File: config.mk
export PLATFORM = asap7
export DESIGN_NAME = mem_port_arbiter
export DESIGN_NICKNAME = d
export VERILOG_FILES = /design/src/rtl/mem_port_arbiter.sv
export SDC_FILE = /design/constraint.sdc
export NUM_CORES = 1
export LEC_CHECK = 0
export ABC_AREA = 1
export BUFFER_PORTS_ARGS = -buffer_cell BUFx2_ASAP7_75t_R
export CORE_ASPECT_RATIO = 1.25
export CORE_MARGIN = 1
export CORE_UTILIZATION = 30
export CORNER = BC
export DETAILED_ROUTE_END_ITERATION = 12
export PLACE_DENSITY = 0.59
export SETUP_SLACK_MARGIN = 2.0
export SYNTH_ARGS = -nofsm -noshare
export SYNTH_HDL_FRONTEND = slang
export SYNTH_SLANG_ARGS = --single-unit
File: constraint.sdc
# times in ps, capacitances in fF
create_clock -name clock -period 230 [get_ports clock]
set_clock_uncertainty 5 [all_clocks]
set_input_delay 46 -clock clock [delete_from_list [all_inputs] [get_ports clock]]
set_output_delay 46 -clock clock [all_outputs]
set_load 5 [all_outputs]
File: src/rtl/mem_port_arbiter.sv
// Round-robin sharing of one synchronous-read memory port between instruction fetch
// and load/store, including read latency and MMIO write completion/timeout.
package mem_port_arbiter_pkg;
    typedef logic [1:0] write_width_t;
endpackage

module mem_port_arbiter
    import mem_port_arbiter_pkg::*;
#(
    parameter int unsigned     XLEN         = 32,
    parameter logic [XLEN-1:0] MMIO_START   = 32'h0000_0000,
    parameter logic [XLEN-1:0] MMIO_END     = 32'h0000_FFFF,
    parameter int unsigned     MMIO_TIMEOUT = 1024
) (
    input  logic               clock,
    input  logic               reset,
    input  logic               d_req,
    input  logic [XLEN-1:0]    d_addr,
    input  logic               d_w_enable,
    input  logic [XLEN-1:0]    d_w_data,
    input  write_width_t       d_w_width,
    output logic               d_gnt,
    output logic               d_done,
    output logic               d_err,
    output logic [XLEN-1:0]    d_r_data,
    input  logic               f_req,
    input  logic [XLEN-1:0]    f_addr,
    output logic               f_gnt,
    output logic               f_done,
    output logic [XLEN-1:0]    f_r_data,
    output logic [XLEN-1:0]    mem_addr,
    output logic               mem_w_enable,
    output logic [XLEN-1:0]    mem_w_data,
    output write_width_t       mem_w_width,
    input  logic [XLEN-1:0]    mem_r_data,
    input  logic               mmio_write_complete
);

    typedef enum logic [1:0] {IDLE, READ_WAIT, MMIO_WAIT} state_t;
    typedef enum logic {OWNER_F, OWNER_D} owner_t;

    localparam logic [31:0] WAIT_LIMIT = MMIO_TIMEOUT - 1;

    state_t          state, state_next;
    owner_t          last_winner, last_winner_next;
    owner_t          owner, owner_next;
    logic [XLEN-1:0] lat_addr, addr_next;
    logic [XLEN-1:0] lat_data, data_next;
    write_width_t    lat_width, width_next;
    logic [31:0]     wait_cnt, wait_cnt_next;
    logic            done_q, done_next;
    logic            err_q, err_next;

    // Offset form keeps the range check valid even when MMIO_START is zero.
    function automatic logic in_mmio(input logic [XLEN-1:0] a);
        return (a - MMIO_START) <= (MMIO_END - MMIO_START);
    endfunction

    always_comb begin
        state_next       = state;
        last_winner_next = last_winner;
        owner_next       = owner;
        addr_next        = lat_addr;
        data_next        = lat_data;
        width_next       = lat_width;
        wait_cnt_next    = '0;
        done_next        = 1'b0;
        err_next         = 1'b0;
        d_gnt            = 1'b0;
        f_gnt            = 1'b0;
        d_done           = done_q;
        d_err            = err_q;
        f_done           = 1'b0;
        d_r_data         = '0;
        f_r_data         = '0;
        mem_addr         = '0;
        mem_w_enable     = 1'b0;
        mem_w_data       = '0;
        mem_w_width      = '0;

        // Synchronous reset still masks every output in the reset cycle itself.
        if (reset) begin
            d_done = 1'b0;
            d_err  = 1'b0;
        end else begin
            case (state)
                IDLE: begin
                    if (d_req && (!f_req || last_winner == OWNER_F)) begin
                        d_gnt            = 1'b1;
                        mem_addr         = d_addr;
                        mem_w_enable     = d_w_enable;
                        mem_w_data       = d_w_data;
                        mem_w_width      = d_w_width;
                        last_winner_next = OWNER_D;
                        owner_next       = OWNER_D;
                        addr_next        = d_addr;
                        data_next        = d_w_data;
                        width_next       = d_w_width;
                        if (!d_w_enable) begin
                            state_next = READ_WAIT;
                        end else if (in_mmio(d_addr) && !mmio_write_complete) begin
                            state_next = MMIO_WAIT;
                        end else begin
                            done_next = 1'b1;
                        end
                    end else if (f_req) begin
                        f_gnt            = 1'b1;
                        mem_addr         = f_addr;
                        last_winner_next = OWNER_F;
                        owner_next       = OWNER_F;
                        addr_next        = f_addr;
                        data_next        = '0;
                        width_next       = '0;
                        state_next       = READ_WAIT;
                    end
                end
                READ_WAIT: begin
                    mem_addr    = lat_addr;
                    mem_w_data  = lat_data;
                    mem_w_width = lat_width;
                    if (owner == OWNER_D) begin
                        d_done   = 1'b1;
                        d_r_data = mem_r_data;
                    end else begin
                        f_done   = 1'b1;
                        f_r_data = mem_r_data;
                    end
                    state_next = IDLE;
                end
                MMIO_WAIT: begin
                    mem_addr     = lat_addr;
                    mem_w_enable = 1'b1;
                    mem_w_data   = lat_data;
                    mem_w_width  = lat_width;
                    if (mmio_write_complete) begin
                        done_next  = 1'b1;
                        state_next = IDLE;
                    end else if (MMIO_TIMEOUT != 0 && wait_cnt == WAIT_LIMIT) begin
                        done_next  = 1'b1;
                        err_next   = 1'b1;
                        state_next = IDLE;
                    end else if (MMIO_TIMEOUT != 0) begin
                        wait_cnt_next = wait_cnt + 32'd1;
                    end
                end
                default: state_next = IDLE;
            endcase
        end
    end

    always_ff @(posedge clock) begin
        if (reset) begin
            state       <= IDLE;
            last_winner <= OWNER_F;
            owner       <= OWNER_F;
            lat_addr    <= '0;
            lat_data    <= '0;
            lat_width   <= '0;
            wait_cnt    <= '0;
            done_q      <= 1'b0;
            err_q       <= 1'b0;
        end else begin
            state       <= state_next;
            last_winner <= last_winner_next;
            owner       <= owner_next;
            lat_addr    <= addr_next;
            lat_data    <= data_next;
            lat_width   <= width_next;
            wait_cnt    <= wait_cnt_next;
            done_q      <= done_next;
            err_q       <= err_next;
        end
    end

endmodule

; ---- After elaboration in Yosys (flattened, before gate mapping)
; Cells that the tools add are included.
[totals]
register_bits = 103
out_inout_bits = 136
in_bits = 136
word_cells = 84
[classes]
bitwise_logic = 2
order_cmp = 1
n_eq_ne = 6
reduce_logical = 12
n_addsub = 1
n_mux = 54
[op_table]
columns = cell, n
row1 = two-way mux 32 bit, 15
row2 = case mux 32 bit (2 select lines), 2
row3 = adder 32 x 1 -> 32 bit (second input constant), 1
row4 = == test 32 x 10 -> 1 bit (second input constant), 1
row5 = <= comparator 32 x 16 -> 1 bit (second input constant), 1
row6 = two-way mux 1 bit, 23
row7 = two-way mux 2 bit, 10
row8 = case mux 2 bit (2 select lines), 2
row9 = inequality test 3 bit (second input constant), 2
row10 = inequality test 4 bit (second input constant), 1
row11 = case mux 1 bit (2 select lines), 2
row12 = OR reduction 4 bit, 1
row13 = AND reduction 3 bit, 1
row14 = OR reduction 3 bit, 1
row15 = == test 2 x 1 -> 1 bit (second input constant), 1
row16 = == test 2 bit (second input constant), 1
row17 = logical AND 1 bit, 2
row18 = logical NOT 1 bit, 2
row19 = logical NOT 2 bit, 1
row20 = inverter 1 bit, 2
row21 = AND reduction 2 bit, 1
row22 = nonzero test 2 bit, 1
row23 = OR reduction 2 bit, 1
row24 = logical OR 1 bit, 1

; ---- Logic depth before layout (Yosys ltp)
; Gate-level depths: netlist of the first run.
[logic_depth]
depth_word = 6
ltp_mapped = 11

; ---- Worst setup path after synthesis of the first run
; OpenSTA, ideal clock, no wires.
[synth_path]
path_kind = register to output
from = reg state[1]
to = out mem_w_data[13]
path_stages_with_launch = 8
slack_ps = -8.1
t_arrival_ps = 187.1
path_buffers = 2
cell_sequence = DFFHQNx1 NAND2x2 NOR2x2 INVx2 NOR2x1 BUFx2 BUFx2 AO32x1
[synth_between]
elab_chain_len = 4
[synth_lines]
columns = element, line_no
row1 = "start, declared", 44  ; state_t state, state_next;
row2 = "start signal, assigned", 163  ; state <= state_next;
row3 = == test 2 bit or == test 2 x 1 -> 1 bit (tied branches), 86  ; case (state)
row4 = OR reduction 2 bit (no source line), n/a
row5 = case mux 32 bit (2 select lines) (*), 86
row6 = two-way mux 32 bit (*), 82  ; if (reset) begin
row7 = "end, declared", 33  ; output logic [XLEN-1:0] mem_w_data,
; Every way passes the cells marked *; elsewhere a longest branch is shown, timed or not.

==> results of run 1 <==
[placed cells by master, fill, tap and decap left out, types with 40 or more instances in the layout]
| master | Yosys | routed |
|---|---|---|
| BUFx2 | 58 | 175 |
| BUFx3 | 1 | 135 |
| DFFHQNx1 | 103 | 102 |
| INVx1 | 101 | 100 |
| AND3x1 | 95 | 95 |
| NOR2x1 | 68 | 63 |
| NAND2x1 | 62 | 61 |
| AO32x1 | 99 | 59 |
| BUFx6f | 2 | 48 |
| AND2x2 | 43 | 40 |
| AO32x2 | 0 | 40 |
[metrics by stage]
stage / hold slack, ps / TNS [ps] / setup WS, ps
6_report: 3.521 / -4922 / -48.81
3_3_place_gp: 31.76 / -137.8 / -6.775
3_5_place_dp: 32.31 / -145.7 / -7.673
2_1_floorplan: 31.21 / 0 / 2.192
5_1_grt: 0.06116 / -6224 / -55.32
4_1_cts: 0.1004 / -5260 / -46.80
[sequential cells by signal (all words and copies together) (netlist names)]
| name | flops |
|---|---|
| wait_cnt | 32 |
| lat_width | 2 |
| owner | 1 |
| state | 2 |
| lat_data | 32 |
| done_q | 1 |
| err_q | 1 |
| lat_addr | 32 |
[path summary, 6_finish.rpt]
path                          endpoint  depth (start not counted)
min reg2reg  lat_addr[31]$_SDFFE_PP0P_                          1
max reg2reg    wait_cnt[30]$_SDFF_PP0_                          9
min          lat_width[1]$_SDFFE_PP0P_                          2
max                       mem_addr[19]                          6
[layout make-up]
cell class	instances	share of cell area
tap	140	0.03271
timing repair buffer	368	0.2694
multi-input combinational	484	0.4011
clock buffer	12	0.01367
inverter	104	0.03691
clock inverter	4	0.005490
sequential	103	0.2407
[cell families (layout without fill, tap and decap cells)]
logic type,Yosys count,count (layout),synth area share
and+or+nand+nor,292,292,0.3045
AOI/OAI and AO/OA,186,186,0.2397
xor gates and xnor gates,6,6,0.01091
DFF,103,103,0.3406
buffers and inverters,165,488,0.1043
[synth_stat cells]
| library cell | n | area share |
|---|---|---|
| OAI21x1 | 11 | 0.015 |
| NOR2x2 | 5 | 0.0083 |
| AND2x2 | 43 | 0.043 |
| XNOR2x2 | 2 | 0.0036 |
| BUFx2 | 58 | 0.048 |
| OA21x2 | 1 | 0.0012 |
| INVx1 | 101 | 0.050 |
| XOR2x2 | 4 | 0.0073 |
| OR2x2 | 1 | 0.00099 |
| AND3x1 | 95 | 0.094 |
| NOR3x1 | 1 | 0.0018 |
| DFFHQNx1 | 103 | 0.34 |
| OR4x1 | 1 | 0.0012 |
| BUFx6f | 2 | 0.0033 |
| AO32x1 | 99 | 0.13 |
| AND4x1 | 3 | 0.0035 |
| AO22x1 | 31 | 0.046 |
| NAND2x1 | 62 | 0.061 |
| INVx2 | 3 | 0.0020 |
| NOR2x1 | 68 | 0.067 |
| NAND2x2 | 4 | 0.0066 |
| AOI211x1 | 1 | 0.0020 |
| NAND3x1 | 9 | 0.016 |
| BUFx3 | 1 | 0.00099 |
| AO21x1 | 36 | 0.036 |
| AOI21x1 | 7 | 0.0093 |
[layer usage]
layer  global-route usage  wire, um
M7                      0         0
M6                      0         0
M2                 0.1689       901
M4                0.02460       216
M3                 0.1628      1256
M5                0.05096       229
[what timing repair did]
item                                    4_1_cts  5_1_grt
endpoints found under the hold margin         3       26
pin swaps                                     6        5
gates resized for setup                     195       37
hold buffers                                  3       26
setup buffers                                 7        4
gates cloned                                 13        0
endpoints found under the setup margin      135      135
[power by group through the flow]
stage	clock network (mW)	logic (mW)	registers [mW]
global route	0.499	0.691	0.762
finish	0.472	0.664	0.760
global placement	0	0.566	0.787
floorplan	0	0.385	0.787
CTS	0.479	0.649	0.760
detailed placement	0	0.566	0.787
==> metrics.cfg, run 1 <==
[timing]
final-max-slew-violation-count=0
fmax_ghz=3.587
hold_violations=0
min_period_over_period=1.212
relSlewSlack=0.7377
rsz0062_at_grt=yes
finalCriticalPeriod_ps=278.8
fin_ws_ps=-48.81
setup_violations=135
worst_slew_pin_slew_ps=83.95

[placement]
gp_congestion=0.5885
port_buffers=271
hpwlAfterDp_um=1906
placed_area_um2=113.6
dp.cells=1151

[finish]
drive_gt1_frac=0.4605
final_util=0.4322
finalInstanceArea_um2=124.8
final_nets=1206
area_growth_pct=41.53
n_fill_cell=1506
diodes=0
register_area_um2=30.05
fin_cells=1215
multiInputGateArea_um2=50.07

[global_route]
grt_max_degree=82
grt.total_usage=0.08298
grt_pass1_wl_um=3907
grt_pass1_vias=7589
grt_overflow_total=0

[synth]
ys_warn_count=1
netlist_instances=752
syn_area_um2=88.19
seq_area_frac_synth=0.3406
avgSynthCellArea_um2=0.1173
syn_nets=888
synth-seq-cells=103
synth_cell_type_count=26

[clock_tree]
cts-buffers-inserted=9
cts_num_sinks=103
clockBufferDepth=2
clk_pin_slew_ps=26
clk_latency_ps=51
cts_tree=done
cts.htree.levels=3
cts_root_buf=BUFx4

[die]
die_h_um=21.17
row_count=70
io_pins=272
start_util=0.3053
die-area_um2=367.0
core-area_um2=288.8
die_x_um=17.34

[pwr]
power_frac_seq=0.401
ir_worst_vdd_mv=4.810
p_int_mw=1.273
switchingPower_mw=0.6225
powerDensity_nw_per_um2=15190
total_power_mw=1.896
power.leakage_nw=81.71
clkPwrFrac=0.249
p_sw_frac=0.3283
pwr-share-comb=0.350

[critical_path]
crit_buf_inv=3
r2r_start=wait_cnt[0]$_SDFF_PP0_
cpLargestDelayFamily=compound AO/OA/AOI/OAI gates
cp.arrival_ps=228
ff2ff_setup_slack_ps=15
crit_start=owner$_SDFFE_PP0P_
startpoint_type=register
cp_max_fo=24
critPathMaxStageDelay_ps=47
crit_path_end_kind=primary output
cp.required_ps=179
crit_type=register to primary output
cp_slowest_cell=DFFHQNx1
crit_chain=OAI21x1 > INVx2 > BUFx12f > AO21x1 > AO32x2 > BUFx3

[drt]
viasPerCell=6.748
num_vias=8199
ant_nets=0
first_pass_iters=4
avgRoutedWirePerCell_um=2.142
drc=0
drtIter0Drc=170
totalWireLength_um=2603

[status]
violations=negative setup slack
outcome=complete, but fails checks

[worst_hold_path]
hold_path_startpoint=d_w_width[1]
hp-class=input pin to register

[job]
maxCapViolations=0

Power figures use the tool's default switching activity.
==> run 2: changes to the inputs <==
--- a/config.mk
+++ b/config.mk
@@ -12,6 +12,7 @@
 export CORE_UTILIZATION = 30
 export CORNER = BC
 export DETAILED_ROUTE_END_ITERATION = 12
+export MAX_ROUTING_LAYER = M5
 export PLACE_DENSITY = 0.59
 export SETUP_SLACK_MARGIN = 2.0
 export SYNTH_ARGS = -nofsm -noshare
==> metrics.cfg, run 2 (same netlist as run 1, synthesis figures left out) <==
[critical_path]
cp.arrival_ps=229
cp_max_fo=26
ff2ff_setup_slack_ps=18
startpoint_type=register
cp.required_ps=179
r2r_start=wait_cnt[0]$_SDFF_PP0_
crit_start=owner$_SDFFE_PP0P_
crit_type=register to primary output
crit_path_end_kind=primary output

[placement]
hpwlAfterDp_um=1907
pre_cts_ws_ps=-7.701
port_buffers=271
gp_congestion=0.6247

[drt]
drc=0
m4_length_um=209
ant_nets=0
totalWireLength_um=2585
viasPerCell=6.770
drtIter0Drc=99
avgRoutedWirePerCell_um=2.128
highest_layer=M5
num_vias=8225
first_pass_iters=3
m2_length_um=930
m3_length_um=1210

[global_route]
grt_overflow_total=0
grt.total_usage=0.1075
grt_pass1_wl_um=3902
grt_pass1_vias=7485
grt_max_degree=82

[finish]
n_fill_cell=1464
diodes=0
layout_common_cells=BUFx2, BUFx3, DFFHQNx1
drive_gt1_frac=0.4605
mostFrequentLayoutCell=BUFx2
final_nets=1206
register_area_um2=30.05
multiInputGateArea_um2=50.01
area_growth_pct=40.59
biggestRegsByFlops=lat_addr (32), lat_data (32), wait_cnt (32)

[timing]
worst_slew_pin_slew_ps=89.70
rsz0062_at_grt=yes
setup_violations=135
fmax_ghz=3.578
relSlewSlack=0.7197
hold_violations=0
min_period_over_period=1.215
final-max-slew-violation-count=0
finalCriticalPeriod_ps=279.5
fin_ws_ps=-49.52
fin_hold_ws_ps=3.037

[clock_tree]
cts_root_buf=BUFx4
clockBufferDepth=2
clk_pin_slew_ps=26
cts_tree=done
cts.htree.levels=3
cts-buffers-inserted=9
clk_latency_ps=51
cts_num_sinks=103

[pwr]
power.leakage_nw=80.40
total_power_mw=1.809
powerDensity_nw_per_um2=14590
ir_worst_vdd_mv=4.400

[status]
outcome=complete, but fails checks
violations=negative setup slack

[die]
row_count=70
die-area_um2=367.0
core-area_um2=288.8
io_pins=272
die_x_um=17.34
die_h_um=21.17
start_util=0.3053

[job]
maxCapViolations=0

[worst_hold_path]
hp-class=input pin to register
hold_path_startpoint=d_w_width[1]

## run 2: changes by cell type in the layout (fill, tap and decap cells not counted), moves of 2 or more
| cell | delta |
|---|---|
| BUFx3 | -6 |
| BUFx12f | -2 |
| INVx3 | +2 |
| BUFx2 | +10 |
| BUFx4f | -4 |
| BUFx6f | +2 |
## run 2: power breakdown
| group | leakage [nW] | internal, mW | total, mW | switching (mW) |
|---|---|---|---|---|
| sequential | 16.9 | 0.744 | 0.760 | 0.0159 |
| clock | 1.25 | 0.124 | 0.389 | 0.265 |
| combinational | 62.3 | 0.315 | 0.659 | 0.344 |
| total | 80.4 | 1.18 | 1.81 | 0.625 |
## run 2: critical path, cell delays in order, from the launching register on
cell and delay [ps]:
DFFHQNx1 48, OAI21x1 15, BUFx6f 21, AND2x2 22, AO21x1 17, AO32x2 25, BUFx2 20
## run 2: cell type report
cell class | instances | share of cell area
Clock buffer | 10 | 0.007996
Clock inverter | 6 | 0.008584
Inverter | 104 | 0.03728
Multi-Input combinational cell | 484 | 0.4033
Sequential cell | 103 | 0.2424
Tap cell | 140 | 0.03293
Timing Repair Buffer | 368 | 0.2675
## run 2: path summary, 6_finish.rpt
check / to / depth (start not counted)
min: lat_width[1]$_SDFFE_PP0P_ / 2
max: mem_addr[21] / 6
max reg2reg: wait_cnt[30]$_SDFF_PP0_ / 9
min reg2reg: lat_addr[31]$_SDFFE_PP0P_ / 1
## run 2: stage by stage
| stage | util | instance area (um2) | TNS [ps] | std cells |
|---|---|---|---|---|
| global route | 0.4293 | 124.0 | -6578 | 1215 |
| detailed placement | 0.3933 | 113.6 | -141.9 | 1151 |
| finish | 0.4293 | 124.0 | -5207 | 1215 |
| global placement | 0.3933 | 113.6 | -141.2 | 1151 |
| floorplan | - | 88.92 | 0 | 752 |
| CTS | 0.4228 | 122.1 | -5425 | 1194 |
## run 2: repair_timing
| item | CTS | global route |
|---|---|---|
| gates resized for setup | 194 | 12 |
| pin swaps | 2 | 3 |
| cloned | 9 | 3 |
| hold endpoints to repair | 13 | 16 |
| hold buffers | 13 | 16 |
| endpoints found under the setup margin | 135 | 135 |
| setup buffers | 5 | 3 |
## run 2: metal layers
layer  track usage  vias up
M7               -        -
M6               -        0
M5         0.05021        0
M4         0.02353      223
M3          0.1581      518
M2          0.1747     4225
M1               -     3259
==> run 3: changes to the inputs <==
--- a/config.mk
+++ b/config.mk
@@ -8,12 +8,12 @@
 export ABC_AREA = 1
 export BUFFER_PORTS_ARGS = -buffer_cell BUFx2_ASAP7_75t_R
 export CORE_ASPECT_RATIO = 1.25
-export CORE_MARGIN = 1
-export CORE_UTILIZATION = 30
+export CORE_MARGIN = 2.5
+export CORE_UTILIZATION = 46
 export CORNER = BC
 export DETAILED_ROUTE_END_ITERATION = 12
 export MAX_ROUTING_LAYER = M5
-export PLACE_DENSITY = 0.59
+export PLACE_DENSITY = 0.82
 export SETUP_SLACK_MARGIN = 2.0
 export SYNTH_ARGS = -nofsm -noshare
 export SYNTH_HDL_FRONTEND = slang
==> metrics.cfg, run 3 (same netlist as run 1, synthesis figures left out) <==
[finish]
mostFrequentLayoutCell=BUFx2
n_fill_cell=902
final_nets=1187
register_area_um2=30.05
multiInputGateArea_um2=49.91
diodes=0
drive_gt1_frac=0.4512
area_growth_pct=40.77
biggestRegsByFlops=lat_addr (32), lat_data (32), wait_cnt (32)
fin_cells=1167
layout_common_cells=BUFx2, BUFx3, DFFHQNx1
final_util=0.6669
finalInstanceArea_um2=124.1

[die]
core-area_um2=186.2
die-area_um2=356.0
die_x_um=17.38
start_util=0.4738
die_h_um=20.48
io_pins=272
row_count=56

[clock_tree]
clk_latency_ps=51
cts_num_sinks=103
clk_pin_slew_ps=24
clockBufferDepth=2
cts_root_buf=BUFx4
cts_tree=done
cts-buffers-inserted=9
cts.htree.levels=3

[timing]
rsz0062_at_grt=yes
min_period_over_period=1.211
setup_violations=146
fin_hold_ws_ps=2.255
fmax_ghz=3.590
final-max-slew-violation-count=0
hold_violations=0
relSlewSlack=0.7450
worst_slew_pin_slew_ps=81.61
finalCriticalPeriod_ps=278.6
fin_ws_ps=-48.56

[drt]
totalWireLength_um=2893
viasPerCell=7.144
avgRoutedWirePerCell_um=2.479
ant_nets=0
num_vias=8337
drc=0
drtIter0Drc=234
first_pass_iters=4

[worst_hold_path]
hp-class=input pin to register

[critical_path]
cp.arrival_ps=228
critPathMaxStageDelay_ps=41
crit_buf_inv=4
cp_max_fo=8
r2r_start=state[0]$_SDFFE_PP0P_
cp.depth=8
startpoint_type=register
crit_type=register to primary output
endpoint=mem_w_data[25]
crit_path_end_kind=primary output
cp_slowest_cell=DFFHQNx1
ff2ff_setup_slack_ps=-2
r2r-end=lat_data[1]$_SDFFE_PP0P_
cpLargestDelayFamily=buffers and inverters
crit_chain=BUFx3 > NAND2x2 > NOR2x2 > INVx3 > NOR2x2 > BUFx6f > AO32x2 > BUFx6f
crit_start=state[0]$_SDFFE_PP0P_
ff2ff_path_depth=9
cp.required_ps=179

[job]
maxCapViolations=0

[placement]
port_buffers=271
dp.cells=1115
gp_congestion=0.6033
hpwlAfterDp_um=2099
placed_area_um2=111.6

[global_route]
grt.total_usage=0.1218
grt_max_degree=70
grt_overflow_total=0
grt_pass1_vias=7652
grt_pass1_wl_um=4215

[pwr]
total_power_mw=1.913
power.leakage_nw=83.60
powerDensity_nw_per_um2=15410
ir_worst_vdd_mv=6.494

[status]
outcome=complete, but fails checks
violations=negative setup slack

## run 3: where the power goes
group          internal [mW]  switching, mW  total (mW)
clock network          0.227          0.247       0.474
logic                  0.329          0.351       0.680
registers              0.744         0.0162       0.760
## run 3: worst register-to-register path: stages, from the launching register on
cell	delay [ps]
DFFHQNx1	42
BUFx3	17
NAND2x2	9
BUFx3	18
NOR2x1	15
BUFx6f	21
BUFx3	15
NOR2x1	8
BUFx10	22
AO32x1	60
## run 3: worst min path at each step
stage | end | cells past startpoint | slack [ps] | from
2_1_floorplan | lat_addr[31]$_SDFFE_PP0P_ | 1 | 31 | lat_addr[31]$_SDFFE_PP0P_
3_3_place_gp | lat_addr[31]$_SDFFE_PP0P_ | 1 | 32 | lat_addr[31]$_SDFFE_PP0P_
3_5_place_dp | lat_addr[31]$_SDFFE_PP0P_ | 1 | 33 | lat_addr[31]$_SDFFE_PP0P_
4_1_cts | lat_data[7]$_SDFFE_PP0P_ | 2 | 0.8 | d_w_data[7]
5_1_grt | lat_data[22]$_SDFFE_PP0P_ | 2 | -0.0001 | d_w_data[22]
6_report | lat_data[7]$_SDFFE_PP0P_ | 2 | 2 | d_w_data[7]
## run 3: final cells by class
type	instances	area share
Tap cell	112	0.02631
Inverter	104	0.03746
Clock buffer	12	0.01503
Multi-Input combinational cell	484	0.4020
Clock inverter	3	0.005989
Timing Repair Buffer	349	0.2712
Sequential cell	103	0.2420
## run 3: metal layers
metal | GRT usage | wire length [um] | up-vias
M7 | - | 0 | -
M6 | - | 0 | 0
M5 | 0.05872 | 323 | 0
M4 | 0.03919 | 356 | 208
M3 | 0.1821 | 1314 | 702
M2 | 0.1794 | 898 | 4207
M1 | - | - | 3220
## run 3: what timing repair did
| action | in CTS | in global routing |
|---|---|---|
| hold endpoints to repair | 0 | 5 |
| gates cloned | 18 | 2 |
| gates resized for setup | 206 | 85 |
| hold buffers | 0 | 5 |
| endpoints found under the setup margin | 135 | 135 |
| pin swaps | 20 | 3 |
| setup buffers | 10 | 3 |
## run 3: per-stage QoR
| stage | TNS [ps] | setup WS (ps) |
|---|---|---|
| floorplan | 0 | 2.192 |
| global placement | -213.8 | -6.388 |
| detailed placement | -219.0 | -6.184 |
| CTS | -5182 | -47.04 |
| global route | -6205 | -57.10 |
| finish | -4970 | -48.56 |
